===== src/rtl/fpu_writeback_arbiter_pkg.sv =====
// Shared FPU writeback types: register address/data widths and the
// {addr, data} result entry carried from the execution units to the regfile.
package fpu_writeback_arbiter_pkg;

  localparam int FREG_AW = 5;
  localparam int FDATA_W = 32;

  typedef struct packed {
    logic [FREG_AW-1:0] addr;
    logic [FDATA_W-1:0] data;
  } wb_entry_t;

endpackage


===== src/rtl/fpu_writeback_arbiter_wb_fifo.sv =====
// wb_fifo: synchronous DEPTH-entry result FIFO (DEPTH power of two).
// Ports: clk, rst (sync, active-low), push/push_data, pop, head, empty, full.
import fpu_writeback_arbiter_pkg::*;

module wb_fifo #(
  parameter int DEPTH = 4
) (
  input  logic      clk,
  input  logic      rst,
  input  logic      push,
  input  wb_entry_t push_data,
  input  logic      pop,
  output wb_entry_t head,
  output logic      empty,
  output logic      full
);

  localparam int PTR_W = $clog2(DEPTH);
  localparam int CNT_W = PTR_W + 1;

  wb_entry_t        mem_q [DEPTH];
  wb_entry_t        mem_d [DEPTH];
  logic [PTR_W-1:0] wptr_q, wptr_d;
  logic [PTR_W-1:0] rptr_q, rptr_d;
  logic [CNT_W-1:0] count_q, count_d;
  logic             do_push;
  logic             do_pop;

  assign empty = (count_q == '0);
  assign full  = (count_q == CNT_W'(DEPTH));
  assign head  = mem_q[rptr_q];

  always_comb begin
    mem_d   = mem_q;
    wptr_d  = wptr_q;
    rptr_d  = rptr_q;
    count_d = count_q;
    do_pop  = pop & ~empty;
    // A full FIFO still accepts when the head leaves in the same cycle.
    do_push = push & (~full | do_pop);
    if (do_push) begin
      mem_d[wptr_q] = push_data;
      wptr_d        = wptr_q + PTR_W'(1);
    end
    if (do_pop) begin
      rptr_d = rptr_q + PTR_W'(1);
    end
    unique case ({do_push, do_pop})
      2'b10:   count_d = count_q + CNT_W'(1);
      2'b01:   count_d = count_q - CNT_W'(1);
      default: count_d = count_q;
    endcase
  end

  always_ff @(posedge clk) begin
    if (!rst) begin
      wptr_q  <= '0;
      rptr_q  <= '0;
      count_q <= '0;
    end else begin
      wptr_q  <= wptr_d;
      rptr_q  <= rptr_d;
      count_q <= count_d;
    end
    mem_q <= mem_d;
  end

endmodule


===== src/rtl/fpu_writeback_arbiter.sv =====
// FPU writeback arbiter: round-robin merge of two result ports into a FIFO,
// output stage to the regfile write port, and a busy scoreboard with queries.
import fpu_writeback_arbiter_pkg::*;

module fpu_writeback_arbiter #(
  parameter int DEPTH = 4
) (
  input  logic               clk,
  input  logic               rst,
  input  logic               src0_valid,
  output logic               src0_ready,
  input  logic [FREG_AW-1:0] src0_addr,
  input  logic [FDATA_W-1:0] src0_data,
  input  logic               src1_valid,
  output logic               src1_ready,
  input  logic [FREG_AW-1:0] src1_addr,
  input  logic [FDATA_W-1:0] src1_data,
  input  logic               issue_en,
  input  logic [FREG_AW-1:0] issue_addr,
  input  logic [FREG_AW-1:0] q_addr1,
  input  logic [FREG_AW-1:0] q_addr2,
  input  logic [FREG_AW-1:0] q_addr3,
  output logic               q_busy1,
  output logic               q_busy2,
  output logic               q_busy3,
  input  logic               wr_stall,
  output logic               we,
  output logic [FREG_AW-1:0] waddr,
  output logic [FDATA_W-1:0] wdata
);

  logic               last1_q, last1_d;
  logic               out_valid_q, out_valid_d;
  logic [FREG_AW-1:0] waddr_q, waddr_d;
  logic [FDATA_W-1:0] wdata_q, wdata_d;
  logic [31:0]        busy_q, busy_d;

  logic      gnt1;
  logic      can_load;
  logic      can_push;
  logic      push;
  logic      pop;
  wb_entry_t push_entry;
  wb_entry_t head;
  logic      fifo_empty;
  logic      fifo_full;

  wb_fifo #(
    .DEPTH(DEPTH)
  ) u_fifo (
    .clk      (clk),
    .rst      (rst),
    .push     (push),
    .push_data(push_entry),
    .pop      (pop),
    .head     (head),
    .empty    (fifo_empty),
    .full     (fifo_full)
  );

  assign we    = out_valid_q & ~wr_stall;
  assign waddr = waddr_q;
  assign wdata = wdata_q;

  always_comb begin
    can_load = ~out_valid_q | ~wr_stall;
    pop      = can_load & ~fifo_empty;
    can_push = ~fifo_full | pop;
    // src1 wins only if src0 is idle or src0 went last.
    gnt1       = src1_valid & (~src0_valid | ~last1_q);
    src0_ready = rst & ~gnt1 & can_push;
    src1_ready = rst & gnt1 & can_push;
    push       = (src0_valid & src0_ready) | (src1_valid & src1_ready);
    push_entry.addr = gnt1 ? src1_addr : src0_addr;
    push_entry.data = gnt1 ? src1_data : src0_data;
    last1_d = push ? gnt1 : last1_q;

    out_valid_d = out_valid_q;
    waddr_d     = waddr_q;
    wdata_d     = wdata_q;
    if (can_load) begin
      out_valid_d = ~fifo_empty;
      if (!fifo_empty) begin
        waddr_d = head.addr;
        wdata_d = head.data;
      end
    end

    // Clear first so an issue to the same register wins.
    busy_d = busy_q;
    if (we) begin
      busy_d[waddr_q] = 1'b0;
    end
    if (issue_en) begin
      busy_d[issue_addr] = 1'b1;
    end
  end

  assign q_busy1 = busy_q[q_addr1] & ~(we & (waddr_q == q_addr1));
  assign q_busy2 = busy_q[q_addr2] & ~(we & (waddr_q == q_addr2));
  assign q_busy3 = busy_q[q_addr3] & ~(we & (waddr_q == q_addr3));

  always_ff @(posedge clk) begin
    if (!rst) begin
      last1_q     <= 1'b1;
      out_valid_q <= 1'b0;
      waddr_q     <= '0;
      wdata_q     <= '0;
      busy_q      <= '0;
    end else begin
      last1_q     <= last1_d;
      out_valid_q <= out_valid_d;
      waddr_q     <= waddr_d;
      wdata_q     <= wdata_d;
      busy_q      <= busy_d;
    end
  end

endmodule


===== config.mk =====
export PLATFORM = ihp-sg13g2
export DESIGN_NAME = fpu_writeback_arbiter
export DESIGN_NICKNAME = d
export VERILOG_FILES = /design/src/rtl/fpu_writeback_arbiter_pkg.sv /design/src/rtl/fpu_writeback_arbiter_wb_fifo.sv /design/src/rtl/fpu_writeback_arbiter.sv
export SDC_FILE = /design/constraint.sdc
export NUM_CORES = 1
export LEC_CHECK = 0
export BUFFER_PORTS_ARGS = -buffer_cell sg13g2_buf_4
export CORE_MARGIN = 22
export CORE_UTILIZATION = 45
export DETAILED_ROUTE_END_ITERATION = 10
export PLACE_DENSITY_LB_ADDON = 0.2
export SKIP_CTS_REPAIR_TIMING = 1
export SYNTH_ARGS = -nofsm -noshare
export SYNTH_HDL_FRONTEND = slang
export SYNTH_SLANG_ARGS = --single-unit

===== constraint.sdc =====
create_clock -name clk -period 2.4 [get_ports clk]
set_input_delay 0.48 -clock clk [delete_from_list [all_inputs] [get_ports clk]]
set_output_delay 0.48 -clock clk [all_outputs]
set_load 0.05 [all_outputs]

==> metrics, run 1 <==
status=finished clean; hold_ws=280 ps; TritonCTS clock tree=done; DIE WIDTH=262 um; grt Metal2 use=18.7%; Rows=57; proportion of layout cells with a drive suffix above 1=14.4%; number of buffers created by CTS=38; Relative slew margins=79.0%; transition time of the tightest slew-check pin=527 ps; per-instance average area after synthesis=19.0 um^2; Critical Path End Type=output pin; TritonCTS sink count=226; number of detailed-routing iterations run before antenna repair=4; clock share of power=27.2%; share of total power consumed by net switching=21.4%; Worst EP arrival=1530 ps; mapped cell area=21500 um^2; GP Congestion=0.548; core region area=47000 um^2; Total Negative Setup Slacks=0 ps; placed wire-length estimate after detailed placement=31800 um; number of register bits inferred by synthesis=226; most used cells in the layout excluding fill and tap cells=dfrbpq_1 (226), tiehi (226), nand2_1 (197), o21ai_1 (157), buf_4 (148); power density cells=476 nW/um^2; gr busiest metal=Metal2; combinational share of power=20.1%; # port buffers=142; IR Drop Worst-Case VDD=8.03 mV; cell at the slowest stage of the critical path=mux4_1; count of synthesis-stage warnings from yosys=1; number of unique standard cell types used by synthesis=33; leakage power summed over all cells=1460 nW; number of tap instances=0; CP Class=primary input to output pin; remaining number of nets flagged by the antenna check after routing=0; min Tclk post-route=2010 ps; Crit path required time=1920 ps; fmax=497 MHz; Seq pwr share=52.7%; number of setup violations in the final report=0; min-delay worst type=flip-flop to flip-flop; via count of the first global-routing pass=9209; maximum number of pins on one net before global-route repair=9; final routed DRC violation total=0; global-route wire length before repair=63100 um; CTS H-Tree Depth=3; ports placed on the boundary=143; startpoint class of the critical path=primary input; # diodes=0; CTS root buffer=buf_8; effective utilization at floorplan=45.7%; max-capacitance violation count=0; pins over their fanout limit=0; setup repair after global routing missed its margin=false; delay contributed by the slowest stage of the critical path=280 ps; crit-path cells=buf_4 > buf_1 > mux4_1 > mux2_1 > a221oi_1 > nor4_1 > buf_4; setup slack on the worst flop-to-flop path=860 ps; cell internal power dissipation=9.82 mW; nets=1650; Final Hold Violating Endpoints=0; Global Route Metal4 Usage=0.0569%; Total Die Area=68900 um^2; maximum fanout along the worst path=7; Clock Skews=8.28 ps; cell area after layout=26200 um^2; Metal3 track demand over resource=12.9%; via density per instance=5.59; Layout area overhead=22.2%; remaining global-route overflow=0; placed cell areas=24500 um^2; Most Frequent Cell on Critical Path=buf_4; DIE HEIGHT=262 um; source-to-sink clock delay at the later pin of the worst-skew pair=290 ps; net switching power of the design=2.67 mW; count of mapped cells out of synthesis=1130; per-cell routed wire length=26.1 um; amount of wire on Metal4 after detailed routing=643 um; antenna violations before repair=0; GRT Total Usage=7.77%; total routed wire length on the Metal2 layer=21200 um; Via Count=8675; Metal3 routed WL=18600 um; clock-pin slew reported for the worst setup and hold paths after clock tree synthesis=20 ps; detailed router's first-iteration violation count=340; clock buffer depth=3; final critical-path share of the clock period=83.8%; Final Max Slew Viols=0; sequential share of the synthesized area=51.6%; total routed wirelength=40400 um
[metrics by stage]
stage | util, % | instances | power (mW) | setup slack (ps)
floorplan | - | 1355 | 8.40 | 123
global placement | 52.2 | 1510 | 9.11 | 401
detailed placement | 52.2 | 1510 | 9.17 | 386
CTS | 55.9 | 1552 | 12.6 | 382
global route | 55.9 | 1552 | 13.0 | 304
finish | 55.9 | 1552 | 12.5 | 389
[final timing paths]
check	startpoint	to	cells after the start
worst min register to register	u_fifo.mem_q[144]$_DFFE_PP_	u_fifo.mem_q[144]$_DFFE_PP_	2
worst max register to register	u_fifo.count_q[2]$_SDFFE_PN0P_	u_fifo.mem_q[90]$_DFFE_PP_	7
worst max-delay path	q_addr2[0]	q_busy2	7
worst min-delay path	u_fifo.mem_q[144]$_DFFE_PP_	u_fifo.mem_q[144]$_DFFE_PP_	2
[worst max-delay path, delay by kind of cell]
kind                   cells  cell delay, ps
AO/OA/AOI/OAI              1             150
buffers and inverters      3             430
multiplexers               2             400
AND/OR/NAND/NOR            1              70
[power groups by stage]
stage | Clock, mW | Combinational [mW] | Sequential [mW]
floorplan | 0 | 1.71 | 6.70
global placement | 0 | 2.49 | 6.62
detailed placement | 0 | 2.53 | 6.64
finish | 3.40 | 2.51 | 6.58
global route | 3.57 | 2.75 | 6.65
CTS | 3.44 | 2.54 | 6.59
[cell type report]
cell class	instances	area (um^2)
clock buffer	42	1710
fill	2510	20700
inverter	16	87.1
multi-input combinational	783	8730
sequential	226	11100
tie	226	1640
timing repair buffer	259	3000
[Yosys cell counts]
cell type | count | share of area [%]
nor3_2 | 4 | 0.30
xor2_1 | 4 | 0.27
nand4_1 | 3 | 0.15
dfrbpq_1 | 226 | 52
nand3_1 | 4 | 0.17
nand2_2 | 20 | 1.0
and2_1 | 12 | 0.51
mux4_1 | 55 | 9.8
buf_4 | 19 | 1.3
a21o_1 | 1 | 0.059
buf_16 | 14 | 3.0
and4_1 | 1 | 0.068
nor2_1 | 51 | 1.7
nand3b_1 | 3 | 0.18
buf_8 | 7 | 0.77
nor2b_1 | 47 | 2.0
nor4_1 | 3 | 0.15
o21ai_1 | 157 | 6.6
nand2b_1 | 40 | 1.7
inv_1 | 16 | 0.41
buf_2 | 22 | 0.93
and3_1 | 8 | 0.47
xnor2_1 | 16 | 1.1
buf_1 | 42 | 1.4
tiehi | 1 | 0.034
a22oi_1 | 32 | 1.6
nand2_1 | 197 | 6.7
or2_1 | 4 | 0.17
nor3_1 | 15 | 0.63
mux2_1 | 16 | 1.4
a21oi_1 | 82 | 3.5
a221oi_1 | 7 | 0.47
or4_1 | 1 | 0.068
[metal layers]
metal | share of wire, % | vias to the layer above
Metal3 | 46 | 102
Metal2 | 53 | 3804
Metal4 | 1.6 | 2
Metal1 | - | 4767
Metal5 | 0.0025 | -
[registers in the layout (all words and copies together), names as in the netlist]
name and cells:
u_fifo.mem_q 148, waddr 5, u_fifo.count_q 3, last1_q 1, out_valid_q 1, busy_q 32
u_fifo.rptr_q 2, u_fifo.wptr_q 2, wdata 32
[kinds of logic after synthesis]
| family | Yosys count | synth area share, % |
|---|---|---|
| XOR/XNOR | 20 | 1.35 |
| AND/OR/NAND/NOR | 413 | 15.9 |
| AO/OA/AOI/OAI | 279 | 12.2 |
| multiplexers | 71 | 11.1 |
| other | 1 | 0.0338 |
| flip-flops | 226 | 51.6 |
| buffers and inverters | 120 | 7.76 |
Note: power is estimated with default switching activity, not from simulation.
==> run 2: changes to the inputs <==
==> constraint.sdc (replaced) <==
create_clock -name clk -period 1.8 [get_ports clk]
set_input_delay 0.36 -clock clk [delete_from_list [all_inputs] [get_ports clk]]
set_output_delay 0.36 -clock clk [all_outputs]
set_load 0.05 [all_outputs]
==> run 2 against run 1 <==
Worst setup slack got worse by 240 ps. Final cell count grew 1.1%. Routed wire length up 0.16%. Die area unchanged. Sequential power grew 33%. Total power is 33% higher. Sequential cell count stayed put. Clock power is 33% higher. Critical path depth did not move.
==> metrics, run 2 (synthesized netlist as in run 1, its figures left out) <==
nets=1667 (+1.0%); # diodes=0 (unchanged); Most Frequent Cell on Critical Path=buf_4; clock buffer depth=3 (unchanged); Relative slew margins=83.4% (+4.4 points); Via Count=8781 (+1.2%); Critical Path End=q_busy2; Worst R2R Path Depth=6 (-1); number of buffers created by CTS=38 (unchanged); effective utilization at floorplan=45.7% (unchanged); leakage power summed over all cells=1450 nW (-0.55%); final critical-path share of the clock period=91.9%; largest register by flop count=u_fifo.mem_q; TritonCTS sink count=226 (unchanged); min Tclk post-route=1650 ps; power density cells=629 nW/um^2 (+32%); Clock Skews=6.19 ps (-2.09 ps); proportion of layout cells with a drive suffix above 1=14.8% (+0.35 points); clock-pin slew reported for the worst setup and hold paths after clock tree synthesis=20 ps (about the same); via count of the first global-routing pass=9249 (+0.43%); per-cell routed wire length=25.8 um (-0.93%); CP Class=primary input to output pin; CTS root buffer=buf_8; number of cells on the critical path=7 (unchanged); # fillers=2501 (-0.36%); pins over their fanout limit=0 (unchanged); final cell count without fillers=1569 (+1.1%); via density per instance=5.60 (+0.13%); GRT Total Usage=7.77% (about the same); crit-path cells=buf_4 > buf_1 > a21oi_1 > mux4_1 > and3_1 > nor4_2 > buf_4; DIE HEIGHT=262 um (unchanged); core region area=47000 um^2 (unchanged); family of cells with the greatest summed delay on the critical path=buffers and inverters; final routed DRC violation total=0 (unchanged); Crit path required time=1440 ps (-480 ps); DIE WIDTH=262 um (unchanged); global-route wire length before repair=63000 um (-0.22%); launch point of the critical path=q_addr2[0]; maximum fanout along the worst path=8 (+1); Total Die Area=68900 um^2 (unchanged); Final Hold Violating Endpoints=0 (unchanged); Layout area overhead=22.9%; area occupied by registers=11100 um^2 (unchanged); total routed wire length on the Metal2 layer=20800 um (-1.9%); transition time of the tightest slew-check pin=417 ps (-110 ps); placed wire-length estimate after detailed placement=32200 um (+1.3%); number of setup violations in the final report=0 (unchanged); cell at the slowest stage of the critical path=mux4_1; Final Max Slew Viols=0 (unchanged); min-delay worst type=primary input to flip-flop; Critical Path End Type=output pin; cell count after placement=1527 (+1.1%); Rows=57 (unchanged); maximum number of pins on one net before global-route repair=9 (unchanged); status=finished clean; max-capacitance violation count=0 (unchanged); detailed router's first-iteration violation count=366 (+7.6%); number of tap instances=0 (unchanged); remaining global-route overflow=0 (unchanged); number of detailed-routing iterations run before antenna repair=4 (unchanged); source-to-sink clock delay at the later pin of the worst-skew pair=290 ps (about the same); setup repair after global routing missed its margin=false; fmax=605 MHz; amount of wire on Metal4 after detailed routing=787 um (+22%); Metal3 routed WL=18900 um (+1.7%); Largest register FFs=148 (unchanged); delay contributed by the slowest stage of the critical path=210 ps (-70 ps); ports placed on the boundary=143 (unchanged); setup slack on the worst flop-to-flop path=350 ps (-510 ps); # port buffers=142 (unchanged); R2R Path End=u_fifo.mem_q[16]$_DFFE_PP_; most used cells in the layout excluding fill and tap cells=dfrbpq_1 (226), tiehi (226), nand2_1 (197), o21ai_1 (157), buf_4 (147); total routed wirelength=40500 um (+0.16%); GP Congestion=0.553 (+0.78%); IR Drop Worst-Case VDD=17.0 mV (+110%); Worst EP arrival=1290 ps (-240 ps); startpoint class of the critical path=primary input; launch instance of the worst register-to-register path=u_fifo.count_q[2]$_SDFFE_PN0P_; Total Negative Setup Slacks=0 ps (unchanged); remaining number of nets flagged by the antenna check after routing=0 (unchanged); antenna violations before repair=0 (unchanged); footprint of the multi-input gates=8760 um^2 (+0.37%); Bufs and invs on worst path=3 (unchanged); CTS H-Tree Depth=3 (unchanged); TritonCTS clock tree=done
## run 2: final cells by class
| type | instances | area share [%] |
|---|---|---|
| sequential | 226 | 41.9 |
| multi-input combinational | 783 | 33.2 |
| timing repair buffer | 276 | 11.8 |
| clock buffer | 42 | 6.47 |
| tie | 226 | 6.21 |
| inverter | 16 | 0.330 |
## run 2: through the flow
stage / worst slack [ps] / utilization [%] / total power [mW] / hold slack (ps) / area [um^2]
floorplan: 45.0 / - / 11.2 / 262 / 23100
global placement: 159 / 52.6 / 12.1 / 271 / 24700
detailed placement: 135 / 52.6 / 12.2 / 276 / 24700
CTS: 133 / 56.2 / 16.7 / 209 / 26400
global route: 14.2 / 56.2 / 17.2 / 199 / 26400
finish: 146 / 56.2 / 16.6 / 234 / 26400
## run 2: power breakdown
part           total (mW)  switching, mW  internal (mW)
registers            8.78          0.450           8.33
logic                3.32           1.62           1.70
clock network        4.51           1.49           3.02
total                16.6           3.55           13.1
## run 2: worst reg2reg max path, stage delays in order, from the launching register on
cell,delay (ps)
dfrbpq_1,210
and3_1,110
a221oi_1,290
nand3_1,190
buf_1,210
buf_1,190
o21ai_1,120
## run 2: worst min-delay path by stage
stage,start,to,slack [ps],cells past startpoint
global route,rst,waddr[2]$_SDFFE_PN0P_,200,2
detailed placement,u_fifo.mem_q[132]$_DFFE_PP_,u_fifo.mem_q[132]$_DFFE_PP_,280,2
global placement,u_fifo.mem_q[141]$_DFFE_PP_,u_fifo.mem_q[141]$_DFFE_PP_,270,2
finish,rst,waddr[2]$_SDFFE_PN0P_,230,2
CTS,rst,waddr[2]$_SDFFE_PN0P_,210,2
floorplan,u_fifo.mem_q[103]$_DFFE_PP_,u_fifo.mem_q[103]$_DFFE_PP_,260,2
## run 2: per-layer routing
metal,up-vias,track usage [%],share of wire [%]
Metal3,99,13.0,47
Metal1,4800,-,-
Metal5,-,0,0.012
Metal2,3880,18.4,51
Metal4,2,0.196,1.9
==> run 3: changes to the inputs <==
==> constraint.sdc (replaced) <==
create_clock -name clk -period 2.02 [get_ports clk]
set_input_delay 0.404 -clock clk [delete_from_list [all_inputs] [get_ports clk]]
set_output_delay 0.404 -clock clk [all_outputs]
set_load 0.05 [all_outputs]
==> run 3 against run 2 <==
Hold slack better by 42 ps. Via count about the same. Clock skew up 2.1 ps. Clock-buffer cell count unchanged. Sequential power down 11%. Register-to-register slack better by 120 ps. Die area unchanged. Combinational power down 12%. Critical endpoint is now q_busy1. Largest cell class unchanged.
==> metrics, run 3 (synthesized netlist as in run 1, its figures left out) <==
GRT Total Usage=7.77% (about the same); core region area=47000 um^2 (unchanged); startpoint of the tightest hold check path=rst; # diodes=0 (unchanged); final routed DRC violation total=0 (unchanged); CTS root buffer=buf_8; most used cells in the layout excluding fill and tap cells=dfrbpq_1 (226), tiehi (226), nand2_1 (197), o21ai_1 (157), buf_4 (151); # fillers=2496 (-0.20%); placed wire-length estimate after detailed placement=32000 um (-0.77%); # port buffers=142 (unchanged); CTS H-Tree Depth=3 (unchanged); R2R Path End=u_fifo.mem_q[106]$_DFFE_PP_; hold_ws=276 ps (+42.4 ps); effective utilization at floorplan=45.7% (unchanged); remaining global-route overflow=0 (unchanged); power density cells=562 nW/um^2 (-11%); min Tclk post-route=1860 ps; number of tap instances=0 (unchanged); TritonCTS clock tree=done; DIE WIDTH=262 um (unchanged); startpoint class of the critical path=primary input; detailed router's first-iteration violation count=331 (-9.6%); cell internal power dissipation=11.6 mW (-11%); Clock Skews=8.32 ps (+2.12 ps); largest register by flop count=u_fifo.mem_q; Layout area overhead=22.4%; status=finished clean; number of cells on the worst hold path=2 (unchanged); min-delay worst type=primary input to flip-flop; final critical-path share of the clock period=92.2%; Final Max Slew Viols=0 (unchanged); Seq pwr share=52.9% (about the same); Worst EP arrival=1460 ps (+170 ps); Relative slew margins=82.4% (-0.97 points); leakage power summed over all cells=1460 nW (+0.75%); number of setup violations in the final report=0 (unchanged); setup repair after global routing missed its margin=false; via count of the first global-routing pass=9124 (-1.4%); launch instance of the worst register-to-register path=u_fifo.count_q[2]$_SDFFE_PN0P_; clock buffer depth=3 (unchanged); transition time of the tightest slew-check pin=441 ps (+24.3 ps); remaining number of nets flagged by the antenna check after routing=0 (unchanged); fmax=537 MHz; Critical Path End Type=output pin; Final Hold Violating Endpoints=0 (unchanged); setup slack after placement=169 ps (+34.3 ps); cell count after placement=1509 (-1.2%); amount of wire on Metal4 after detailed routing=768 um (-2.4%); Largest register FFs=148 (unchanged); Total Negative Setup Slacks=0 ps (unchanged); clock share of power=27.3% (about the same); IR Drop Worst-Case VDD=12.1 mV (-29%); Worst R2R Path Depth=7 (+1); maximum number of pins on one net before global-route repair=9 (unchanged); combinational share of power=19.8% (-0.2 points); total routed wirelength=40600 um (+0.28%); maximum fanout along the worst path=7 (-1); antenna violations before repair=0 (unchanged); number of buffers created by CTS=38 (unchanged); number of detailed-routing iterations run before antenna repair=4 (unchanged); per-cell routed wire length=26.2 um (+1.4%); hold endpoint=waddr[2]$_SDFFE_PN0P_; max-capacitance violation count=0 (unchanged); TritonCTS sink count=226 (unchanged); Metal3 routed WL=18800 um (-0.19%); Rows=57 (unchanged); source-to-sink clock delay at the later pin of the worst-skew pair=290 ps (about the same); setup slack on the worst flop-to-flop path=470 ps (+120 ps); total routed wire length on the Metal2 layer=21000 um (+0.77%); proportion of layout cells with a drive suffix above 1=15.2% (+0.43 points); CP Class=primary input to output pin; Total Die Area=68900 um^2 (unchanged); net switching power of the design=3.17 mW (-11%); Via Count=8783 (+0.023%); Final Worst Setup Slack=158 ps (+11.6 ps); share of total power consumed by net switching=21.4% (+0.060 points); nets=1649 (-1.1%); DIE HEIGHT=262 um (unchanged); final cell count without fillers=1551 (-1.1%); pins over their fanout limit=0 (unchanged); global-route wire length before repair=63200 um (+0.30%); GP Congestion=0.549 (-0.67%); total design power=14.8 mW (-11%); ports placed on the boundary=143 (unchanged); via density per instance=5.66 (+1.2%); Crit path required time=1620 ps (+180 ps); clock-pin slew reported for the worst setup and hold paths after clock tree synthesis=20 ps (about the same)
run 3: cell types whose count changed in the layout (fill, tap and decap cells not counted), sizes merged:
| cell | delta |
|---|---|
| buf | -18 |
run 3: final cells by class:
| type | count | area (um^2) | area share (%) |
|---|---|---|---|
| tie | 226 | 1640 | 6.24 |
| sequential | 226 | 11100 | 42.1 |
| inverter | 16 | 87.1 | 0.331 |
| timing repair buffer | 258 | 3010 | 11.5 |
| clock buffer | 42 | 1710 | 6.50 |
| multi-input combinational | 783 | 8760 | 33.3 |
run 3: worst max-delay path: stages:
cell and delay, ps:
buf_4 90, buf_2 170, mux4_1 270, mux2_1 130, a221oi_1 200, nor4_2 70
buf_4 110
run 3: power by group through the flow:
stage	clock, mW	combinational [mW]	sequential, mW
floorplan	0	2.03	7.96
global placement	0	2.90	7.85
detailed placement	0	2.94	7.87
CTS	4.09	2.95	7.82
global route	4.24	3.19	7.89
finish	4.04	2.93	7.81
run 3: per-stage QoR:
step / util (%) / cell area (um^2)
6_report: 56.0 / 26300
5_1_grt: 56.0 / 26300
4_1_cts: 56.0 / 26300
3_5_place_dp: 52.3 / 24600
3_3_place_gp: 52.3 / 24600
2_1_floorplan: - / 23100
run 3: worst max path at each step:
stage / startpoint / end / cells after the start
6_report: q_addr1[0] / q_busy1 / 7
5_1_grt: q_addr1[0] / q_busy1 / 7
4_1_cts: q_addr1[0] / q_busy1 / 7
3_5_place_dp: q_addr1[0] / q_busy1 / 7
3_3_place_gp: wr_stall / u_fifo.mem_q[107]$_DFFE_PP_ / 8
2_1_floorplan: q_addr2[0] / q_busy2 / 6
run 3: layer usage:
metal | part of all wire [%] | global-route usage (%)
Metal2 | 52 | 18.6
Metal3 | 46 | 13.0
Metal4 | 1.9 | 0.0632
Metal5 | 0.027 | 0
